**src/rtl/seq_det_pkg.sv**
```systemverilog
// Shared types and helpers for the programmable serial pattern detector.
package seq_det_pkg;

    typedef enum logic {IDLE, RUN} det_state_t;

    // Widest pattern any instance may use; callers truncate the mask to their own MAX_LEN.
    localparam int unsigned MASK_W = 64;

    function automatic logic [MASK_W-1:0] len_mask(input logic [31:0] len);
        logic [MASK_W-1:0] m;
        m = '0;
        for (int unsigned i = 0; i < MASK_W; i++) begin
            if (i < len) m[i] = 1'b1;
        end
        return m;
    endfunction

endpackage

```
**src/rtl/seq_detector_prog_sat_counter.sv**
```systemverilog
// Saturating up-counter with synchronous clear; clear wins over increment.
module sat_counter #(
    parameter int unsigned CNT_W = 8
) (
    input  logic             clk,
    input  logic             rst_n,
    input  logic             inc,
    input  logic             clr,
    output logic [CNT_W-1:0] cnt
);

    always_ff @(posedge clk) begin
        if (!rst_n) begin
            cnt <= '0;
        end else if (clr) begin
            cnt <= '0;
        end else if (inc && (cnt != '1)) begin
            cnt <= cnt + 1'b1;
        end
    end

endmodule

```
**src/rtl/seq_detector_prog.sv**
```systemverilog
// Runtime-programmable serial bit-pattern detector with overlap control and
// a saturating match counter.
module seq_detector_prog
    import seq_det_pkg::*;
#(
    parameter int unsigned MAX_LEN = 16,
    parameter int unsigned LEN_W   = $clog2(MAX_LEN + 1),
    parameter int unsigned CNT_W   = 8
) (
    input  logic               clk,
    input  logic               rst_n,
    input  logic               cfg_load,
    input  logic [MAX_LEN-1:0] pattern,
    input  logic [LEN_W-1:0]   pat_len,
    input  logic               overlap_en,
    input  logic               in_valid,
    input  logic               in,
    input  logic               clr_cnt,
    output logic               armed,
    output logic               cfg_err,
    output logic               match,
    output logic [CNT_W-1:0]   match_cnt
);

    localparam logic [LEN_W-1:0] FULL = LEN_W'(MAX_LEN);

    det_state_t         state;
    logic [MAX_LEN-1:0] history;
    logic [LEN_W-1:0]   fill;
    logic [MAX_LEN-1:0] pat_q;
    logic [LEN_W-1:0]   len_q;
    logic               ovl_q;

    logic [MAX_LEN-1:0] hist_nxt;
    logic [MAX_LEN-1:0] mask;
    logic [LEN_W-1:0]   fill_nxt;
    logic               cfg_legal;
    logic               shift_en;
    logic               hit;

    always_comb begin
        cfg_legal = (pat_len != '0) && (pat_len <= FULL);
        shift_en  = (state == RUN) && in_valid && !cfg_load;
        hist_nxt  = {history[MAX_LEN-2:0], in};
        fill_nxt  = (fill == FULL) ? fill : fill + 1'b1;
        mask      = MAX_LEN'(len_mask(32'(len_q)));
        hit       = shift_en && (fill_nxt >= len_q) &&
                    (((hist_nxt ^ pat_q) & mask) == '0);
    end

    always_ff @(posedge clk) begin
        if (!rst_n) begin
            state   <= IDLE;
            history <= '0;
            fill    <= '0;
            pat_q   <= '0;
            len_q   <= '0;
            ovl_q   <= 1'b0;
            armed   <= 1'b0;
            cfg_err <= 1'b0;
            match   <= 1'b0;
        end else if (cfg_load) begin
            // A load always restarts the stream; an illegal length also disarms.
            history <= '0;
            fill    <= '0;
            match   <= 1'b0;
            if (cfg_legal) begin
                state   <= RUN;
                armed   <= 1'b1;
                cfg_err <= 1'b0;
                pat_q   <= pattern;
                len_q   <= pat_len;
                ovl_q   <= overlap_en;
            end else begin
                state   <= IDLE;
                armed   <= 1'b0;
                cfg_err <= 1'b1;
            end
        end else begin
            match <= hit;
            if (shift_en) begin
                if (hit && !ovl_q) begin
                    history <= '0;
                    fill    <= '0;
                end else begin
                    history <= hist_nxt;
                    fill    <= fill_nxt;
                end
            end
        end
    end

    sat_counter #(
        .CNT_W (CNT_W)
    ) u_cnt (
        .clk   (clk),
        .rst_n (rst_n),
        .inc   (hit),
        .clr   (cfg_load | clr_cnt),
        .cnt   (match_cnt)
    );

endmodule
```
**config.mk**
```make
export PLATFORM = ihp-sg13g2
export DESIGN_NAME = seq_detector_prog
export DESIGN_NICKNAME = d
export VERILOG_FILES = /design/src/rtl/seq_det_pkg.sv /design/src/rtl/seq_detector_prog_sat_counter.sv /design/src/rtl/seq_detector_prog.sv
export SDC_FILE = /design/constraint.sdc
export NUM_CORES = 1
export LEC_CHECK = 0
export BUFFER_PORTS_ARGS = -buffer_cell sg13g2_buf_2
export CORE_AREA = 18 18 116 119
export CTS_CLUSTER_SIZE = 6
export DETAILED_ROUTE_END_ITERATION = 10
export DIE_AREA = 0 0 134 137
export GPL_ROUTABILITY_DRIVEN = 0
export GPL_TIMING_DRIVEN = 0
export MAX_ROUTING_LAYER = Metal4
export PLACE_DENSITY = 0.8
export SYNTH_ARGS = -nofsm -noshare
export SYNTH_HDL_FRONTEND = slang
export SYNTH_HIERARCHICAL = 1
export SYNTH_SLANG_ARGS = --single-unit
export TNS_END_PERCENT = 100
```
**constraint.sdc**
```tcl
create_clock -name clk -period 2.2 [get_ports clk]
set_input_delay 0.22 -clock clk [delete_from_list [all_inputs] [get_ports clk]]
set_output_delay 0.22 -clock clk [all_outputs]
set_load 0.005 [all_outputs]
```
==> results of run 1 <==
[what timing repair did]
| item | 4_1_cts | 5_1_grt |
|---|---|---|
| setup endpoints to repair | 0 | 1 |
| resized for setup | 0 | 0 |
| setup buffers | 0 | 1 |
[where the power goes]
group	total [uW]	switching, uW	internal (uW)
Combinational	147	72.0	74.8
Sequential	1340	9.96	1330
Clock	361	206	155
[critical path, delay by kind of cell (launching register included)]
kind / cells / cell delay, ns
AO/OA/AOI/OAI: 3 / 0.32
buffers and inverters: 5 / 0.53
flip-flops: 1 / 0.19
multiplexers: 1 / 0.15
AND/OR/NAND/NOR: 5 / 0.68
[flip-flops by register name, indices dropped and copies added, names as in the netlist]
signal	count
ovl_q	1
len_q	5
cfg_err	1
state	1
match	1
fill	5
history	15
u_cnt/cnt	8
pat_q	16
[routing by layer]
layer   GRT usage  routed length [um]
Metal2      0.201                5350
Metal3      0.105                3790
Metal4    0.00175                 443
Metal5          -                   0
[worst paths after layout]
| kind | start | to | depth (start not counted) |
|---|---|---|---|
| worst max-delay path | len_q[2] | u_cnt/cnt[6] | 14 |
| worst min-delay path | in | history[0] | 3 |
| worst max register to register | len_q[2] | u_cnt/cnt[6] | 14 |
| worst min register to register | history[10] | history[10] | 2 |
[cells in the final DEF (no fill, tap or decap), drive strengths merged]
master | synthesis | routed
a21oi | 36 | 36
dfrbpq | 53 | 53
o21ai | 16 | 16
nand2 | 32 | 32
and4 | 3 | 3
buf | 20 | 84
nor2 | 12 | 12
mux2 | 22 | 22
nand4 | 6 | 6
nand3 | 20 | 20
tiehi | 2 | 53
inv | 6 | 9
and2 | 29 | 29
nor2b | 5 | 5
or2 | 8 | 8
and3 | 4 | 4
a21o | 4 | 4
nor4 | 4 | 4
xnor2 | 11 | 11
xor2 | 5 | 5
a221oi | 3 | 3
or4 | 1 | 1
a22oi | 5 | 5
nor3 | 9 | 9
nand2b | 6 | 6
[synthesized netlist by cell type, drive strengths merged]
master	count	area share
nor4	4	0.010
tiehi	2	0.0027
and3	4	0.0095
inv	6	0.0061
xnor2	11	0.030
xor2	5	0.014
a21oi	36	0.061
buf	20	0.042
and2	29	0.049
a221oi	3	0.0081
nand3	20	0.034
nand2b	6	0.010
o21ai	16	0.027
a21o	4	0.0095
nor2	12	0.017
nor3	9	0.015
and4	3	0.0081
dfrbpq	53	0.48
nand2	32	0.044
a22oi	5	0.010
or4	1	0.0027
nor2b	5	0.0084
or2	8	0.014
nand4	6	0.012
mux2	22	0.074
[cell families (layout without fill, tap and decap cells)]
kind of cell,count (synthesis),count (layout),share of synthesized area
AO/OA/AOI/OAI,64,64,0.115
XOR/XNOR,16,16,0.0432
buffers and inverters,26,93,0.0483
flip-flops,53,53,0.483
multiplexers,22,22,0.0743
other,2,53,0.00270
AND/OR/NAND/NOR,139,139,0.233
[per-stage QoR]
stage               cells  power [uW]  utilization
floorplan             373        1450            -
global placement      411        1490        0.636
detailed placement    427        1500        0.648
CTS                   439        1860        0.664
global route          440        1910        0.665
finish                440        1840        0.665
[layout make-up]
class	instances	share of cell area
Sequential cell	53	0.408
Clock inverter	3	0.00256
Tie cell	53	0.0604
Timing Repair Buffer	55	0.0746
Clock buffer	9	0.0205
Buffer	20	0.0356
Multi-Input combinational cell	241	0.393
Inverter	6	0.00513
==> impl.org, run 1 <==
** Run status
- Outcome :: finished, final reports clean

** CTS
- Clk slew on worst S/H paths :: 0.05 ns
- Cell at the root of the clock tree :: sg13g2_buf_4
- In this run, CTS created clock tree buffers numbering 9.
- TritonCTS clock tree :: built
- The H-tree was split into 3 levels.
- For this design, the CTS-stage hold fixing added 0 buffers.
- Maximum clock insertion buffer count :: 2
- Clock insertion delay at the later pin of the skew report :: 0.23 ns
- Clock net sink count :: 53

** Power and ir drop
- VDD sags by at most 3340 uV.
- Power density over the cells :: 289 mW/mm^2
- The analysis attributes to cell leakage a power of 0.229 uW.

** Finish
- Summing all non-filler instances in the final layout gives an area of 0.00637 mm^2.
- In the final layout, flip-flops and latches occupy 0.00260 mm^2.
- P&R area growth vs syn :: 18.5%
- Number of inserted filler cells in the final layout :: 490
- In the final layout, the share of cells above drive strength 1 is 0.141.
- The final layout contains 467 nets.
- Summing all multi-input logic gate instances after layout gives 0.00251 mm^2.
- Antenna cells :: 0

** Timing
- Total setup violations reported at the end of the flow :: 0
- Hold timing on the final database bottoms out at a slack of 0.182 ns.
- Count of endpoints failing hold in the final timing report :: 0
- Subtracting the final worst setup slack from the clock period gives 1.99 ns.
- Transition at the pin with the smallest max-transition slack :: 0.438 ns
- Final worst clock skew :: 0.00684 ns
- The max-fanout violation count came to 0.
- In the finished design, the share of the clock period the worst path needs comes to 0.904.
- Setup repair after global routing left no endpoint under its margin.
- Worst max-slew margin expressed relative to the limit :: 0.825
- Static timing analysis puts the maximum clock frequency at 503 MHz.
- Final setup TNS :: 0 ns
- Setup slack of the critical path after layout :: 0.212 ns
- Final-report max-slew violation count :: 0

** Floorplanning
- Die area :: 0.0184 mm^2
- The initialized floorplan defines 26 standard-cell rows.
- Across the placement rows, the number of tap cells is 0.
- Initial core utilization :: 0.561
- Area inside the core boundary :: 0.00958 mm^2
- Number of top-level design ports :: 39
- In this run the horizontal extent of the chip is 134 um.
- Measured along the y axis, the die boundary spans 137 um.

** Logic synthesis
- After synthesis the netlist holds a flip-flop and latch count of 53.
- For this run, the number of Yosys warnings is 4.
- Synth cell types :: 31
- The cell count after synthesis came out at 322.
- For this run, the register share of the synthesized area comes to 0.483.
- Mapped Avg Cell Area :: 16.7 um^2
- Post-Syn Area :: 0.00538 mm^2

** Setup path
- Data arrival time of the critical path :: 2.10 ns
- Startpoint types :: flip-flop
- Master of the slowest instance on the critical path :: sg13g2_and4_1
- Crit-path max FO :: 8
- Req. time, crit path :: 2.32 ns
- STA classifies the critical path endpoint as a flip-flop.
- For this run, the slowest stage of the critical path takes 0.20 ns.
- Critical path start-end classification :: flip-flop to flip-flop
- CP cell instances :: buf_8 > buf_1 > inv_1 > nor4_1 > o21ai_1 > a22oi_1 > a21o_1 > nor2b_1 > nand2_1 > inv_1 > and4_1 > buf_8 > nand3_1 > mux2_1
- Reg2Reg Setup Slack :: 0.21 ns

** Routing
- Post-detailed-route via-to-cell ratio :: 5.74
- Final routed wirelength across all metal layers :: 9.58 mm
- Post-route antenna net violation count :: 0
- Remaining design rule violation count :: 0
- Detailed Route Iter0 Violations :: 246
- Final routed wire length divided by cell count :: 21.8 um
- Across all layers, the routed design uses 2526 vias.
- DRT Pass-1 Iters :: 4

** Global routing
- Vias in the first global route :: 2536
- Maximum number of pins on one net before global-route repair :: 9
- The first global-routing pass estimated 15.6 mm of wire.
- For this run, the total global-route usage over all layers was measured as 0.103.
- Number of antenna violations at the first check in global routing :: 0
- Summed over all layers, the global routing overflow is 0.

** Place
- # port buffers :: 38
- Timing analysis after detailed placement gives a worst setup slack of 0.249 ns.
- Detailed placement ended at an HPWL of 7.63 mm.
- The placed instances occupy a cell area of 0.00621 mm^2.

** Min path
- The min-delay analysis places its worst path in the category input pin to flip-flop.

** Run
- Max-cap check violation count :: 0
No activity file was read; power rests on OpenSTA's default activity.
==> run 2: changes to the inputs <==
--- a/config.mk
+++ b/config.mk
@@ -6,14 +6,14 @@
 export NUM_CORES = 1
 export LEC_CHECK = 0
 export BUFFER_PORTS_ARGS = -buffer_cell sg13g2_buf_2
-export CORE_AREA = 18 18 116 119
+export CORE_AREA = 18 18 120 123
 export CTS_CLUSTER_SIZE = 6
 export DETAILED_ROUTE_END_ITERATION = 10
-export DIE_AREA = 0 0 134 137
+export DIE_AREA = 0 0 138 141
 export GPL_ROUTABILITY_DRIVEN = 0
 export GPL_TIMING_DRIVEN = 0
 export MAX_ROUTING_LAYER = Metal4
-export PLACE_DENSITY = 0.8
+export PLACE_DENSITY = 0.77
 export SYNTH_ARGS = -nofsm -noshare
 export SYNTH_HDL_FRONTEND = slang
 export SYNTH_HIERARCHICAL = 1
==> constraint.sdc (replaced) <==
create_clock -name clk -period 1.8 [get_ports clk]
set_input_delay 0.18 -clock clk [delete_from_list [all_inputs] [get_ports clk]]
set_output_delay 0.18 -clock clk [all_outputs]
set_load 0.005 [all_outputs]
==> run 2 against run 1 <==
Compared with the run above:
- clock-buffer cell count stayed put
- first-iteration DRC count is 33% lower
- worst setup slack worse by 0.16 ns
- non-clock buffer count is 25 higher
- critical path depth is 2 lower
- combinational power is 30% higher
- cell area is 5.3% higher
- die area is 6.0% higher
- critical endpoint unchanged
- largest power group unchanged
==> impl.org, run 2 (synthesis gave the netlist of run 1 again) <==
** Setup path
- The longest individual stage delay on the worst path was 0.21 ns (about the same).
- In this run the critical register-to-register path is launched from len_q[2].
- Data arrival time of the critical path :: 1.87 ns (-0.23 ns)
- FF-to-FF End :: u_cnt/cnt[6]
- Req. time, crit path :: 1.92 ns (-0.40 ns)
- Critical path start-end classification :: flip-flop to flip-flop
- The worst setup path is launched from a flip-flop.
- The number of cells on the worst reg-to-reg path was 12 (-2).
- Worst path top cell family by delay :: simple AND/OR/NAND/NOR gates
- The maximum fanout along the worst path was 6 (-2).
- STA classifies the critical path endpoint as a flip-flop.
- The critical path goes through buf_16 > or4_1 > a221oi_1 > or2_1 > nand4_1 > nor2b_1 > nand2_2 > inv_2 > and4_1 > buf_8 > nand3_1 > mux2_1.
- Reg2Reg Setup Slack :: 0.05 ns (-0.16 ns)
- Master of the slowest instance on the critical path :: sg13g2_dfrbpq_2
- The number of buffers and inverters on the critical path was 3 (-2).

** Power and ir drop
- The relative contribution of combinational cells to total power was 0.084 (+0.004).
- The switching power summed over all nets came to 357 uW (+24%).
- Worst vdd rail ir drop :: 5090 uV (+53%)
- The design internal power came to 1910 uW (+23%).
- The sequential share of power came to 0.721 (-0.003).
- Leakage Power :: 0.268 uW (+17%)
- Power density over the cells :: 338 mW/mm^2 (+17%)
- The portion of total power attributed to the clock network was 0.195 (about the same).
- Net Sw Frac :: 0.157 (+0.00121)

** Global routing
- The global router's overall resource usage came to 0.103 (about the same).
- First-pass GRT wire length :: 16.1 mm (+3.1%)
- The initial antenna violation count is 0 (unchanged).
- The total grt overflow came to 0 (unchanged).
- Vias in the first global route :: 2591 (+2.2%)
- Maximum number of pins on one net before global-route repair :: 9 (unchanged)

** Timing
- Count of endpoints failing hold in the final timing report :: 0 (unchanged)
- The time the final worst path needs with I/O delays and setup was 1.75 ns (-0.240 ns).
- The max-fanout violation count was 0 (unchanged).
- The ratio of final minimum period to clock period was 0.971 (+0.0676).
- Final-report max-slew violation count :: 0 (unchanged)
- The transition at the pin with the smallest max-transition slack was 0.315 ns (-0.123 ns).
- Worst max-slew margin expressed relative to the limit :: 0.874 (+0.0490)
- Achievable clock frequency :: 572 MHz (+14%)
- The final setup violation count was 0 (unchanged).
- Unrepaired setup endpoints after global routing :: true
- Final worst clock skew :: 0.0105 ns (+0.00365 ns)

** Min path
- The number of stages on the worst hold path came to 2 (-1).
- For hold timing, the worst endpoint is cfg_err.
- The worst hold path belongs to the class input pin to flip-flop.
- Origin of the worst min-delay path :: cfg_load

** Floorplanning
- The tapcell count is 0 (unchanged).
- The initial standard-cell utilization of the core is 0.518 (-0.0437).
- The vertical extent of the die was 141 um (+2.9%).
- Number of top-level design ports :: 39 (unchanged)
- The width of the chip is 138 um (+3.0%).
- The placement row count came to 27 (+3.8%).
- Area inside the core boundary :: 0.0104 mm^2 (+8.4%)
- The total die area came to 0.0195 mm^2 (+6.0%).

** Run status
- Outcome :: finished, final reports clean

** CTS
- Maximum clock insertion buffer count :: 2 (unchanged)
- TritonCTS clock tree :: built
- Clk slew on worst S/H paths :: 0.06 ns (about the same)
- The number of hold buffers added after cts came to 0 (unchanged).
- The TritonCTS buffer count came to 9 (unchanged).
- H-tree depth reported by CTS :: 3 (unchanged)
- Clock net sink count :: 53 (unchanged)
- The clock latency of the later-clocked register in the worst-skew pair is 0.24 ns (about the same).
- Cell at the root of the clock tree :: sg13g2_buf_4

** Routing
- The remaining antenna violation count came to 0 (unchanged).
- The routed wirelength normalized by instance count is 21.5 um (-1.3%).
- The number of violations reported at the end of detailed-routing iteration 0 came to 164 (-33%).
- Final routed wirelength across all metal layers :: 10.0 mm (+4.3%)
- The count of unresolved DRC violations after routing was 0 (unchanged).
- The first-pass iteration count of the detailed router is 4 (unchanged).
- The ratio of routed vias to standard cells was 5.56 (-3.1%).
- The via count of the routed design is 2586 (+2.4%).

** Run
- Max-cap check violation count :: 0 (unchanged)

** Finish
- The library cell used most frequently in the layout, excluding fill and tap cells, is sg13g2_tiehi.
- Nets :: 492 (+5.4%)
- Largest register FFs :: 16 (unchanged)
- The final cell count without fillers came to 465 (+5.7%).
- P&R area growth vs syn :: 24.7%
- Largest Register :: pat_q
- The largest registers in the layout are pat_q x16, history x15, u_cnt/cnt x8.
- In the layout the commonest cells are 53 x sg13g2_tiehi, 49 x sg13g2_dfrbpq_1, 44 x sg13g2_buf_2, 44 x sg13g2_buf_1, 35 x sg13g2_a21oi_1.
- Antenna cells :: 0 (unchanged)
- The proportion of layout cells with a drive suffix above 1 came to 0.176 (+0.0354).
- Utilization after layout :: 0.646 (-0.0195)

** Place
- The half-perimeter wire length after detailed placement is 7.57 mm (-0.78%).
- Number of cells after detailed placement :: 427 (unchanged)
- # port buffers :: 38 (unchanged)
==> run 2: metrics by stage <==
stage | power [uW] | setup WS, ns | setup TNS (ns) | cell area, um^2 | hold WS (ns)
global route | 2350 | -0.0632 | -0.270 | 6700 | 0.112
CTS | 2280 | 0.000592 | 0 | 6600 | 0.117
global placement | 1820 | -0.0369 | -0.0502 | 6090 | 0.292
detailed placement | 1830 | -0.165 | -0.915 | 6210 | 0.297
floorplan | 1770 | 0.218 | 0 | 5750 | 0.252
finish | 2270 | 0.0516 | 0 | 6700 | 0.132
==> run 2: cell type report <==
type                    count  area (um^2)
multi-input cells         241         2560
repair buffers             82          778
flip-flops and latches     53         2600
clock inverters             3         16.3
tie cells                  53          385
plain buffers              18          194
fillers                   525         3680
inverters                   6         34.5
clock buffers               9          131
==> run 2: worst register-to-register path: stages, from the launching register on <==
cell and delay (ns):
sg13g2_dfrbpq_2 0.21, sg13g2_buf_16 0.08, sg13g2_or4_1 0.21, sg13g2_a221oi_1 0.15
sg13g2_or2_1 0.10, sg13g2_nand4_1 0.15, sg13g2_nor2b_1 0.11, sg13g2_nand2_2 0.08
sg13g2_inv_2 0.04, sg13g2_and4_1 0.15, sg13g2_buf_8 0.09, sg13g2_nand3_1 0.10
sg13g2_mux2_1 0.15
==> run 2: timing repair <==
action                                  CTS  global route
gates resized for setup                  14            14
endpoints found under the setup margin   22            24
setup buffers                            22            11
pin swaps                                 8            17
cloned                                    0             0
hold endpoints to repair                  0             0
==> run 2: worst max-delay path by stage <==
stage / start / end / slack, ns / depth (start not counted)
floorplan: fill[0] / u_cnt/cnt[6] / 0.22 / 12
global placement: cfg_load / u_cnt/cnt[6] / -0.04 / 12
detailed placement: fill[0] / u_cnt/cnt[6] / -0.17 / 13
CTS: fill[0] / fill[4] / 0.0006 / 22
global route: fill[0] / u_cnt/cnt[6] / -0.06 / 13
finish: len_q[2] / u_cnt/cnt[6] / 0.05 / 12
==> run 2: power by group through the flow <==
stage	registers [uW]	clock network (uW)	logic (uW)
after floorplan	1650	0	123
after global placement	1650	0	168
after detailed placement	1660	0	177
after CTS	1630	464	184
after global routing	1630	503	211
final	1630	443	191
==> run 2: layer usage <==
layer / part of all wire / routed length (um) / global-route usage / up-vias
Metal4: 0.058 / 577 / 0.00612 / 0
Metal3: 0.39 / 3870 / 0.0985 / 82
Metal5: 0 / 0 / - / -
Metal1: - / - / - / 1393
Metal2: 0.56 / 5550 / 0.205 / 1111
